$ cat src/rtl/chia_xung_pkg.sv
// Shared constants for the parametrised 50 MHz clock divider: mode encoding,
// default half-periods and the counter-width helper.
package chia_xung_pkg;

  localparam logic [1:0] MODE_1HZ  = 2'd0;
  localparam logic [1:0] MODE_2HZ  = 2'd1;
  localparam logic [1:0] MODE_10HZ = 2'd2;
  localparam logic [1:0] MODE_1KHZ = 2'd3;

  // Half-periods in 50 MHz input cycles
  localparam int unsigned HALF_1HZ  = 25_000_000;
  localparam int unsigned HALF_2HZ  = 12_500_000;
  localparam int unsigned HALF_10HZ = 2_500_000;
  localparam int unsigned HALF_1KHZ = 25_000;

  function automatic int unsigned max_half(input int unsigned h0, input int unsigned h1,
                                           input int unsigned h2, input int unsigned h3);
    int unsigned m;
    m = h0;
    if (h1 > m) m = h1;
    if (h2 > m) m = h2;
    if (h3 > m) m = h3;
    return m;
  endfunction

endpackage

$ cat src/rtl/chia_xung_tham_so.sv
// 50 % duty clock divider with four run-time half-period presets, count enable and
// mode switching applied only at phase boundaries. Optional Tick output: TICK_OUT_EN.
module chia_xung_tham_so
  import chia_xung_pkg::*;
#(
  parameter int          CNT_W = 25,
  parameter int unsigned HALF0 = HALF_1HZ,
  parameter int unsigned HALF1 = HALF_2HZ,
  parameter int unsigned HALF2 = HALF_10HZ,
  parameter int unsigned HALF3 = HALF_1KHZ
) (
  input  logic       Clk50MHz,
  input  logic       Rst,
  input  logic       En,
  input  logic [1:0] Mode,
  output logic       Clk,
  output logic [1:0] ModeAct,
  output logic       ModeChg
`ifdef TICK_OUT_EN
  ,
  output logic       Tick
`endif
);

  // Reject unusable configurations at elaboration
  if (HALF0 == 0 || HALF1 == 0 || HALF2 == 0 || HALF3 == 0) begin : g_bad_half
    $error("chia_xung_tham_so: every HALFn must be at least 1");
  end
  if (CNT_W < 1 || CNT_W > 32 ||
      64'(max_half(HALF0, HALF1, HALF2, HALF3)) >= (64'd1 << CNT_W)) begin : g_bad_cnt_w
    $error("chia_xung_tham_so: CNT_W too narrow for the largest half-period");
  end

  localparam logic [CNT_W-1:0] TERM0 = CNT_W'(HALF0 - 1);
  localparam logic [CNT_W-1:0] TERM1 = CNT_W'(HALF1 - 1);
  localparam logic [CNT_W-1:0] TERM2 = CNT_W'(HALF2 - 1);
  localparam logic [CNT_W-1:0] TERM3 = CNT_W'(HALF3 - 1);

  logic [CNT_W-1:0] cnt;
  logic [CNT_W-1:0] term;
  logic             at_term;

  // Terminal count follows the applied mode, never the requested one
  always_comb begin
    term = TERM0;
    case (ModeAct)
      MODE_1HZ:  term = TERM0;
      MODE_2HZ:  term = TERM1;
      MODE_10HZ: term = TERM2;
      MODE_1KHZ: term = TERM3;
      default:   term = TERM0;
    endcase
  end

  assign at_term = (cnt >= term);

  always_ff @(posedge Clk50MHz) begin
    if (Rst) begin
      cnt     <= '0;
      Clk     <= 1'b0;
      ModeAct <= Mode;
      ModeChg <= 1'b0;
    end else begin
      ModeChg <= 1'b0;
      if (En) begin
        if (at_term) begin
          // Phase boundary: the only point where a new mode may take effect
          cnt <= '0;
          Clk <= ~Clk;
          if (Mode != ModeAct) begin
            ModeAct <= Mode;
            ModeChg <= 1'b1;
          end
        end else begin
          cnt <= cnt + 1'b1;
        end
      end
    end
  end

`ifdef TICK_OUT_EN
  // Same-domain clock enable marking each rising edge of Clk
  always_ff @(posedge Clk50MHz) begin
    if (Rst) Tick <= 1'b0;
    else     Tick <= En && at_term && !Clk;
  end
`endif

endmodule

$ cat config.mk
export PLATFORM = asap7
export DESIGN_NAME = chia_xung_tham_so
export DESIGN_NICKNAME = d
export VERILOG_FILES = /design/src/rtl/chia_xung_pkg.sv /design/src/rtl/chia_xung_tham_so.sv
export SDC_FILE = /design/constraint.sdc
export NUM_CORES = 1
export LEC_CHECK = 0
export BUFFER_PORTS_ARGS = -buffer_cell BUFx3_ASAP7_75t_R
export CORE_AREA = 2 2 8.8 9
export CORNER = TC
export CTS_CLUSTER_DIAMETER = 40
export DETAILED_ROUTE_END_ITERATION = 10
export DIE_AREA = 0 0 10.8 11
export PLACE_DENSITY = 0.81
export SLEW_MARGIN = 20
export SYNTH_ARGS = -nofsm -noshare
export SYNTH_HDL_FRONTEND = slang
export SYNTH_SLANG_ARGS = --single-unit
$ cat constraint.sdc
# times in ps, capacitances in fF
create_clock -name Clk50MHz -period 440 [get_ports Clk50MHz]
set_input_delay 110 -clock Clk50MHz [delete_from_list [all_inputs] [get_ports Clk50MHz]]
set_output_delay 110 -clock Clk50MHz [all_outputs]
set_load 1 [all_outputs]
==> results.yml, run 1 <==
worst_setup_path:
  path_cells: "OR5x1, OR4x1, OR5x1, OR2x2, OR3x1, OR4x1, XOR2x2, AND2x4"
  worstRegToRegCells: 8
  arrival_ps: 449
  cp-end-kind: "flip-flop"
  slowest_stage: "DFFHQNx1"
  max_stage_delay_ps: 77
  crit_buf_inv: 0
  start_kind: "flip-flop"
  timing.rr.start: "cnt[0]"
  cp_max_fo: 8
  rrSetupSlack_ps: 32
  cp.required_ps: 480
  crit_type: "reg2reg"
  worstReg2RegEnd: "cnt[23]"
  critical-path-top-delay-family: "simple AND/OR/NAND/NOR gates"
routing:
  drcViolationCount: 0
  postRouteAntennaNets: 0
  drt_wl_total_um: 448
  viasPerCell: 6.82
  first_pass_iters: 2
  wire_per_inst_um: 1.59
  vias: 1923
  drtIter0Drc: 44
die:
  core_area_sq_um: 45.2
  die_area_sq_um: 119
  ioPinCount: 9
  rows: 25
  die_h_um: 11
  start_util_pct: 59.6
  die_w_um: 10.8
sta:
  rsz0062_at_grt: "no"
  finalSetupTns_ps: 0
  hold_violations: 0
  fmax_mhz: 2450
  setup_violations: 0
  finClkSkew_ps: 5.50
  whs_ps: 69.3
  layout_worst_path_cycle_share_pct: 92.7
  tightest_slew_ps: 85.4
  period_minus_slack_ps: 408
  slew_violations: 0
  relSlewSlack_pct: 73.3
synth:
  async_flop_share_pct: 0
  synth-seq-area-share_pct: 31.4
  avgSynthCellArea_sq_um: 0.123
  synth_flop_cell: "DFFHQNx1"
  synth_common_cells: "29 x DFFHQNx1, 20 x INVx1, 19 x OR3x1, 17 x AND3x1, 15 x NAND2x1"
  syn-cell-area_sq_um: 27.0
  synth_top_area_share_pct: 31.4
  ys_seq_elements: 29
  syn_nets: 224
  yosys.cell_count.top_type: "DFFHQNx1"
  yosysWarningCount: 1
  netlist_instances: 219
  synth_area_leaders: "DFFHQNx1 31%, XNOR2x2 7.1%, OR3x1 6.2%"
  synth_cell_type_count: 31
  synth_top_area_cell: "DFFHQNx1"
worst_hold_path:
  hold_start: "Rst"
  whs_path_depth: 2
  min_path_type: "in2reg"
  hold-path-endpoint: "cnt[1]"
global_routing:
  track_usage_pct: 4.79
  grt_max_degree: 23
  grt_pass1_wl_um: 755
  grt_pass1_vias: 1733
  gr-total-overflow: 0
placement:
  dpl.hpwl_um: 331
  dp_cells: 274
  port_buffers: 8
  gp_congestion: 0.533
power:
  irDropWorstVdd_uv: 1050
  powerDensity_nw_per_um2: 5440
  p_leak_nw: 28.4
clocking:
  clockBufferDepth: 2
  clk_latency_ps: 51
  postCtsSetupRepairBufs: 0
  cts_inserted_buffers: 5
  cts_sinks: 29
  cts-htree-levels: 2
  cts_hold_buf: 0
  tritoncts: "built"
  root_buffer: "BUFx2"
  path_clk_slew_ps: 28
  cts_resized: 0
layout:
  layout-drive-gt1-share_pct: 37.1
  n_antenna_cell: 0
  nNetsFinal: 236
  area_delta_synth_final_pct: 10.5
  finalNonFillerCells: 282
run_status:
  status: "finished, final reports clean"
job:
  max-cap-violations: 0
-- flip-flops by register name, summed over array words and instances (netlist names) --
register,cells
ModeAct,2
Clk,1
ModeChg,1
cnt,25
-- logic make-up (layout without fill, tap and decap cells) --
family | Yosys count | count (layout) | share of synthesized area (%)
simple gates | 98 | 98 | 33.5
compound gates | 45 | 45 | 19.3
buf+inv | 32 | 45 | 6.87
flops | 29 | 29 | 31.4
xor+xnor | 15 | 15 | 8.92
-- metrics by stage --
step | worst slack [ps] | utilization (%) | area [sq um] | power, mW
2_1_floorplan | 28.8 | - | 27.0 | 0.102
3_3_place_gp | 27.1 | 64.1 | 29.0 | 0.105
3_5_place_dp | 23.4 | 64.1 | 29.0 | 0.105
4_1_cts | 31.4 | 65.9 | 29.8 | 0.162
5_1_grt | 25.1 | 65.9 | 29.8 | 0.166
6_report | 31.9 | 65.9 | 29.8 | 0.162
-- cell usage in the layout (no fill, tap or decap), types with 8 or more instances in the layout --
cell	netlist	routed
OR4x1	8	8
AND3x1	17	17
BUFx3	0	15
AND2x2	9	9
XNOR2x2	12	12
OA21x2	10	10
NAND2x1	15	15
OR2x2	14	14
AO21x1	9	9
OR3x1	19	19
DFFHQNx1	29	29
INVx1	20	20
-- worst reg2reg max path: stages (launching register included) --
cell	delay, ps
DFFHQNx1	77
OR5x1	56
OR4x1	41
OR5x1	54
OR2x2	33
OR3x1	34
OR4x1	47
XOR2x2	39
AND2x4	18
-- power breakdown --
group	internal [mW]	leakage (nW)	switching (mW)
combinational	0.0106	21.0	0.0104
clock	0.0326	1.02	0.0275
sequential	0.0787	6.37	0.00218
-- routing by layer --
| metal | vias up | share of wire (%) | wire length, um | GRT usage, % |
|---|---|---|---|---|
| M7 | - | 0 | 0 | 0 |
| M6 | 0 | 0 | 0 | 0 |
| M5 | 0 | 1.8 | 8 | 1.48 |
| M4 | 9 | 8.0 | 36 | 1.56 |
| M3 | 87 | 49 | 220 | 9.26 |
| M2 | 1040 | 41 | 182 | 10.9 |
| M1 | 787 | - | - | - |
-- how the worst max path moves through the flow --
stage	from	endpoint	slack (ps)	cells past startpoint
2_1_floorplan	En	cnt[23]	29	8
3_3_place_gp	En	cnt[23]	27	9
3_5_place_dp	En	cnt[23]	23	9
4_1_cts	cnt[0]	cnt[23]	31	8
5_1_grt	cnt[0]	cnt[23]	25	8
6_report	cnt[0]	cnt[23]	32	8
-- layout make-up --
type	count	area, sq um
clock buffers	8	0.846
fillers	259	15.4
inverters	21	0.933
multi-input cells	158	16.7
flip-flops and latches	29	8.46
well taps	50	1.46
repair buffers	16	1.46
(Power assumes the default switching activity.)
==> run 2, diff against run 1 <==
--- a/config.mk
+++ b/config.mk
@@ -6,12 +6,12 @@
 export NUM_CORES = 1
 export LEC_CHECK = 0
 export BUFFER_PORTS_ARGS = -buffer_cell BUFx3_ASAP7_75t_R
-export CORE_AREA = 2 2 8.8 9
+export CORE_AREA = 2 2 9.6 9.8
 export CORNER = TC
 export CTS_CLUSTER_DIAMETER = 40
 export DETAILED_ROUTE_END_ITERATION = 10
-export DIE_AREA = 0 0 10.8 11
-export PLACE_DENSITY = 0.81
+export DIE_AREA = 0 0 11.6 11.8
+export PLACE_DENSITY = 0.68
 export SLEW_MARGIN = 20
 export SYNTH_ARGS = -nofsm -noshare
 export SYNTH_HDL_FRONTEND = slang
==> run 2 against run 1 <==
  * Final cell count rose by 2.8%
  * Global-route usage fell by 0.46 points
  * Total power decreased by 7.7%
  * Highest routed layer unchanged
==> results.yml, run 2 (synthesis gave the netlist of run 1 again) <==
placement:
  gp_congestion: 0.538
  port_buffers: 8
  dpl.hpwl_um: 333
  post-place-ws_ps: 24.4
layout:
  final_cell_mix: "29 x DFFHQNx1, 20 x INVx1, 19 x OR3x1, 17 x AND3x1, 17 x BUFx3"
  area_delta_synth_final_pct: 11.0
  n_antenna_cell: 0
  largest_register_ffs: 25
  nFillCells: 327
  nNetsFinal: 238
  top_register: "cnt"
  reg.largest.list: "cnt: 25 flops, ModeAct: 2 flops"
  final_common_cell: "DFFHQNx1"
  layout-drive-gt1-share_pct: 37.6
clocking:
  cts_hold_buf: 0
  root_buffer: "BUFx2"
  postCtsSetupRepairBufs: 0
  clk_latency_ps: 52
  cts-htree-levels: 2
  cts_resized: 0
  tritoncts: "built"
  cts_inserted_buffers: 5
  path_clk_slew_ps: 27
  clockBufferDepth: 2
  cts_sinks: 29
sta:
  worst_slack_ps: 34.3
  hold_violations: 0
  layout_worst_path_cycle_share_pct: 92.2
  setup_violations: 0
  finalSetupTns_ps: 0
  relSlewSlack_pct: 69.4
  period_minus_slack_ps: 406
  fmax_mhz: 2470
  finClkSkew_ps: 5.95
  tightest_slew_ps: 98.0
  rsz0062_at_grt: "no"
  slew_violations: 0
routing:
  drtIter0Drc: 62
  postRouteAntennaNets: 0
  drcViolationCount: 0
  drt_wl_total_um: 460
  wire_per_inst_um: 1.59
  viasPerCell: 6.66
  vias: 1930
  first_pass_iters: 3
global_routing:
  track_usage_pct: 4.33
  grt_pass1_vias: 1777
  grt_max_degree: 23
  grt_pass1_wl_um: 790
  gr-total-overflow: 0
power:
  powerDensity_nw_per_um2: 5000
  p_leak_nw: 28.2
  irDropWorstVdd_uv: 1010
die:
  die_w_um: 11.6
  core_area_sq_um: 56.7
  die_area_sq_um: 137
  die_h_um: 11.8
  start_util_pct: 47.5
  ioPinCount: 9
  rows: 28
worst_setup_path:
  cp.required_ps: 480
  cp_max_fo: 6
  rrSetupSlack_ps: 34
  start_kind: "flip-flop"
  crit_type: "reg2reg"
  cp-end-kind: "flip-flop"
  arrival_ps: 446
worst_hold_path:
  min_path_type: "in2reg"
job:
  max-cap-violations: 0
run_status:
  status: "finished, final reports clean"
## run 2: power by group
group,switching (mW),internal [mW],total (mW)
Clock,0.0281,0.0188,0.0469
Sequential,0.00235,0.0787,0.0811
Combinational,0.0105,0.0112,0.0217
## run 2: per-stage QoR
stage / util, % / instances / hold slack (ps) / instance area [sq um] / total power, mW
floorplan: - / 219 / 68.2 / 27.0 / 0.102
detailed placement: 51.6 / 282 / 70.7 / 29.3 / 0.106
global placement: 51.6 / 282 / 71.0 / 29.3 / 0.106
CTS: 52.7 / 290 / 69.3 / 29.9 / 0.150
global route: 52.7 / 290 / 67.2 / 29.9 / 0.154
finish: 52.7 / 290 / 69.9 / 29.9 / 0.150
## run 2: area by class of cell
| type | count | area [sq um] | area share [%] |
|---|---|---|---|
| inverters | 21 | 0.933 | 3.12 |
| multi-input cells | 158 | 16.7 | 55.6 |
| clock buffers | 7 | 0.554 | 1.85 |
| flip-flops and latches | 29 | 8.46 | 28.3 |
| clock inverters | 1 | 0.0729 | 0.244 |
| well taps | 56 | 1.63 | 5.46 |
| repair buffers | 18 | 1.63 | 5.46 |
## run 2: final timing paths
check,from,cells past startpoint,end
min,Rst,2,cnt[2]
max,cnt[2],8,cnt[23]
max reg2reg,cnt[2],8,cnt[23]
min reg2reg,cnt[6],2,cnt[6]
## run 2: critical path, stage by stage, from the launching register on
cell and delay, ps:
DFFHQNx1 70, OR5x1 59, OR4x1 40, OR5x1 54, OR2x2 33, OR3x1 34
OR4x1 47, XOR2x2 39, AND2x4 18
## run 2: layer usage
| metal | vias to the layer above | global-route usage, % | part of all wire, % | routed length, um |
|---|---|---|---|---|
| M1 | 791 | - | - | - |
| M2 | 1057 | 10.2 | 46 | 211 |
| M3 | 69 | 8.01 | 46 | 210 |
| M4 | 13 | 1.68 | 6.5 | 30 |
| M5 | 0 | 1.18 | 1.5 | 7 |
| M6 | 0 | 0 | 0 | 0 |
| M7 | - | 0 | 0 | 0 |
==> run 3, diff against run 2 <==
--- a/config.mk
+++ b/config.mk
@@ -11,7 +11,7 @@
 export CTS_CLUSTER_DIAMETER = 40
 export DETAILED_ROUTE_END_ITERATION = 10
 export DIE_AREA = 0 0 11.6 11.8
-export PLACE_DENSITY = 0.68
+export PLACE_DENSITY_LB_ADDON = 0.08
 export SLEW_MARGIN = 20
 export SYNTH_ARGS = -nofsm -noshare
 export SYNTH_HDL_FRONTEND = slang
==> run 3 against run 2 <==
  * Register-to-register slack lost 13 ps
  * Non-clock buffer count unchanged
  * Combinational power barely moved
  * Global-route usage barely moved
  * Critical path depth unchanged
  * Via count down 2.8%
  * Worst setup slack worse by 13 ps
  * Wire length up 2.6%
  * Total power up 6.8%
  * Critical path type unchanged
  * Largest cell class unchanged
  * Largest power group unchanged
==> results.yml, run 3 (synthesis gave the netlist of run 1 again) <==
run_status:
  status: "finished, final reports clean"
global_routing:
  grt_pass1_vias: 1815
  gr-total-overflow: 0
  grt_pass1_wl_um: 779
  track_usage_pct: 4.33
  grt_max_degree: 23
sta:
  rsz0062_at_grt: "no"
  setup_violations: 0
  period_minus_slack_ps: 419
  worst_slack_ps: 20.9
  layout_worst_path_cycle_share_pct: 95.3
  fmax_mhz: 2390
  finClkSkew_ps: 4.36
  slew_violations: 0
  tightest_slew_ps: 89.4
  hold_violations: 0
  finalSetupTns_ps: 0
  relSlewSlack_pct: 72.1
routing:
  wl_m4_um: 25
  wire_per_inst_um: 1.63
  top_layer: "M5"
  drtIter0Drc: 64
  wl_m3_um: 239
  first_pass_iters: 3
  drcViolationCount: 0
  drt_wl_total_um: 472
  viasPerCell: 6.47
  wl_m2_um: 192
  postRouteAntennaNets: 0
  vias: 1876
layout:
  design_area_sq_um: 30.0
  area_delta_synth_final_pct: 11.5
  largest_register_ffs: 25
  nNetsFinal: 238
  n_antenna_cell: 0
  final_cell_mix: "29 x DFFHQNx1, 20 x INVx1, 19 x OR3x1, 18 x BUFx3, 17 x AND3x1"
  final_common_cell: "DFFHQNx1"
  reg.largest.list: "cnt: 25 flops, ModeAct: 2 flops"
  layout-drive-gt1-share_pct: 37.6
  top_register: "cnt"
worst_setup_path:
  path_cells: "OR5x1, OR4x1, OR5x1, OR2x2, OR3x1, OR4x1, XOR2x2, AND2x4"
  rrSetupSlack_ps: 21
  timing.rr.start: "cnt[2]"
  cp.required_ps: 480
  worstReg2RegEnd: "cnt[23]"
  crit_type: "reg2reg"
  slowest_stage: "DFFHQNx1"
  critical-path-top-delay-family: "simple AND/OR/NAND/NOR gates"
  max_stage_delay_ps: 71
  cp_max_fo: 6
  critPathLaunch: "cnt[2]"
  critical_path_depth: 8
  start_kind: "flip-flop"
  cp-endpoint: "cnt[23]"
  crit_buf_inv: 0
  worstRegToRegCells: 8
  cp-end-kind: "flip-flop"
  arrival_ps: 459
job:
  max-cap-violations: 0
clocking:
  path_clk_slew_ps: 30
  cts_resized: 0
  tritoncts: "built"
  cts_sinks: 29
  root_buffer: "BUFx2"
  cts_inserted_buffers: 5
  cts_hold_buf: 0
  cts-htree-levels: 2
  clk_latency_ps: 51
  clockBufferDepth: 2
  postCtsSetupRepairBufs: 0
die:
  die_area_sq_um: 137
  core_area_sq_um: 56.7
  die_h_um: 11.8
  rows: 28
  ioPinCount: 9
  start_util_pct: 47.5
  die_w_um: 11.6
placement:
  dpl_cell_area_sq_um: 29.2
  dpl.hpwl_um: 365
  post-place-ws_ps: 13.4
  gp_congestion: 0.534
  port_buffers: 8
power:
  irDropWorstVdd_uv: 1030
  powerDensity_nw_per_um2: 5320
  p_leak_nw: 28.4
worst_hold_path:
  whs_path_depth: 2
  min_path_type: "in2reg"
-- run 3: cell types whose count changed in the layout (fill, tap and decap cells not counted) --
| cell | change |
|---|---|
| BUFx10 | +1 |
| BUFx2 | -1 |
| BUFx3 | +1 |
| BUFx4f | +1 |
| BUFx6f | -1 |
| INVx3 | -1 |
-- run 3: layout make-up --
cell class	count	area [sq um]
timing repair buffer	18	1.57
inverter	21	0.933
fill	298	26.7
sequential	29	8.46
clock buffer	8	0.802
tap	56	1.63
multi-input combinational	158	16.7
-- run 3: stage by stage --
stage | instances | util [%] | total power, mW | hold WS [ps]
final | 290 | 53.0 | 0.160 | 67.0
after global routing | 290 | 53.0 | 0.164 | 64.6
after CTS | 290 | 53.0 | 0.160 | 66.7
after detailed placement | 282 | 51.5 | 0.106 | 72.2
after global placement | 282 | 51.5 | 0.106 | 72.4
after floorplan | 219 | - | 0.102 | 68.2
-- run 3: per-layer routing --
layer / GRT usage (%) / vias up
M1: - / 791
M6: 0 / 0
M5: 1.48 / 0
M3: 9.00 / 59
M7: 0 / -
M4: 1.33 / 15
M2: 9.17 / 1011
-- run 3: where the power goes --
| group | switching (mW) | internal, mW | total [mW] |
|---|---|---|---|
| Clock | 0.0281 | 0.0292 | 0.0574 |
| Sequential | 0.00224 | 0.0787 | 0.0810 |
| Combinational | 0.0105 | 0.0109 | 0.0215 |
-- run 3: worst min path at each step --
| stage | from | slack [ps] | endpoint |
|---|---|---|---|
| after global placement | cnt[6] | 72 | cnt[6] |
| final | Rst | 67 | cnt[0] |
| after CTS | Rst | 67 | cnt[0] |
| after floorplan | cnt[6] | 68 | cnt[6] |
| after global routing | Rst | 65 | cnt[0] |
| after detailed placement | cnt[6] | 72 | cnt[6] |
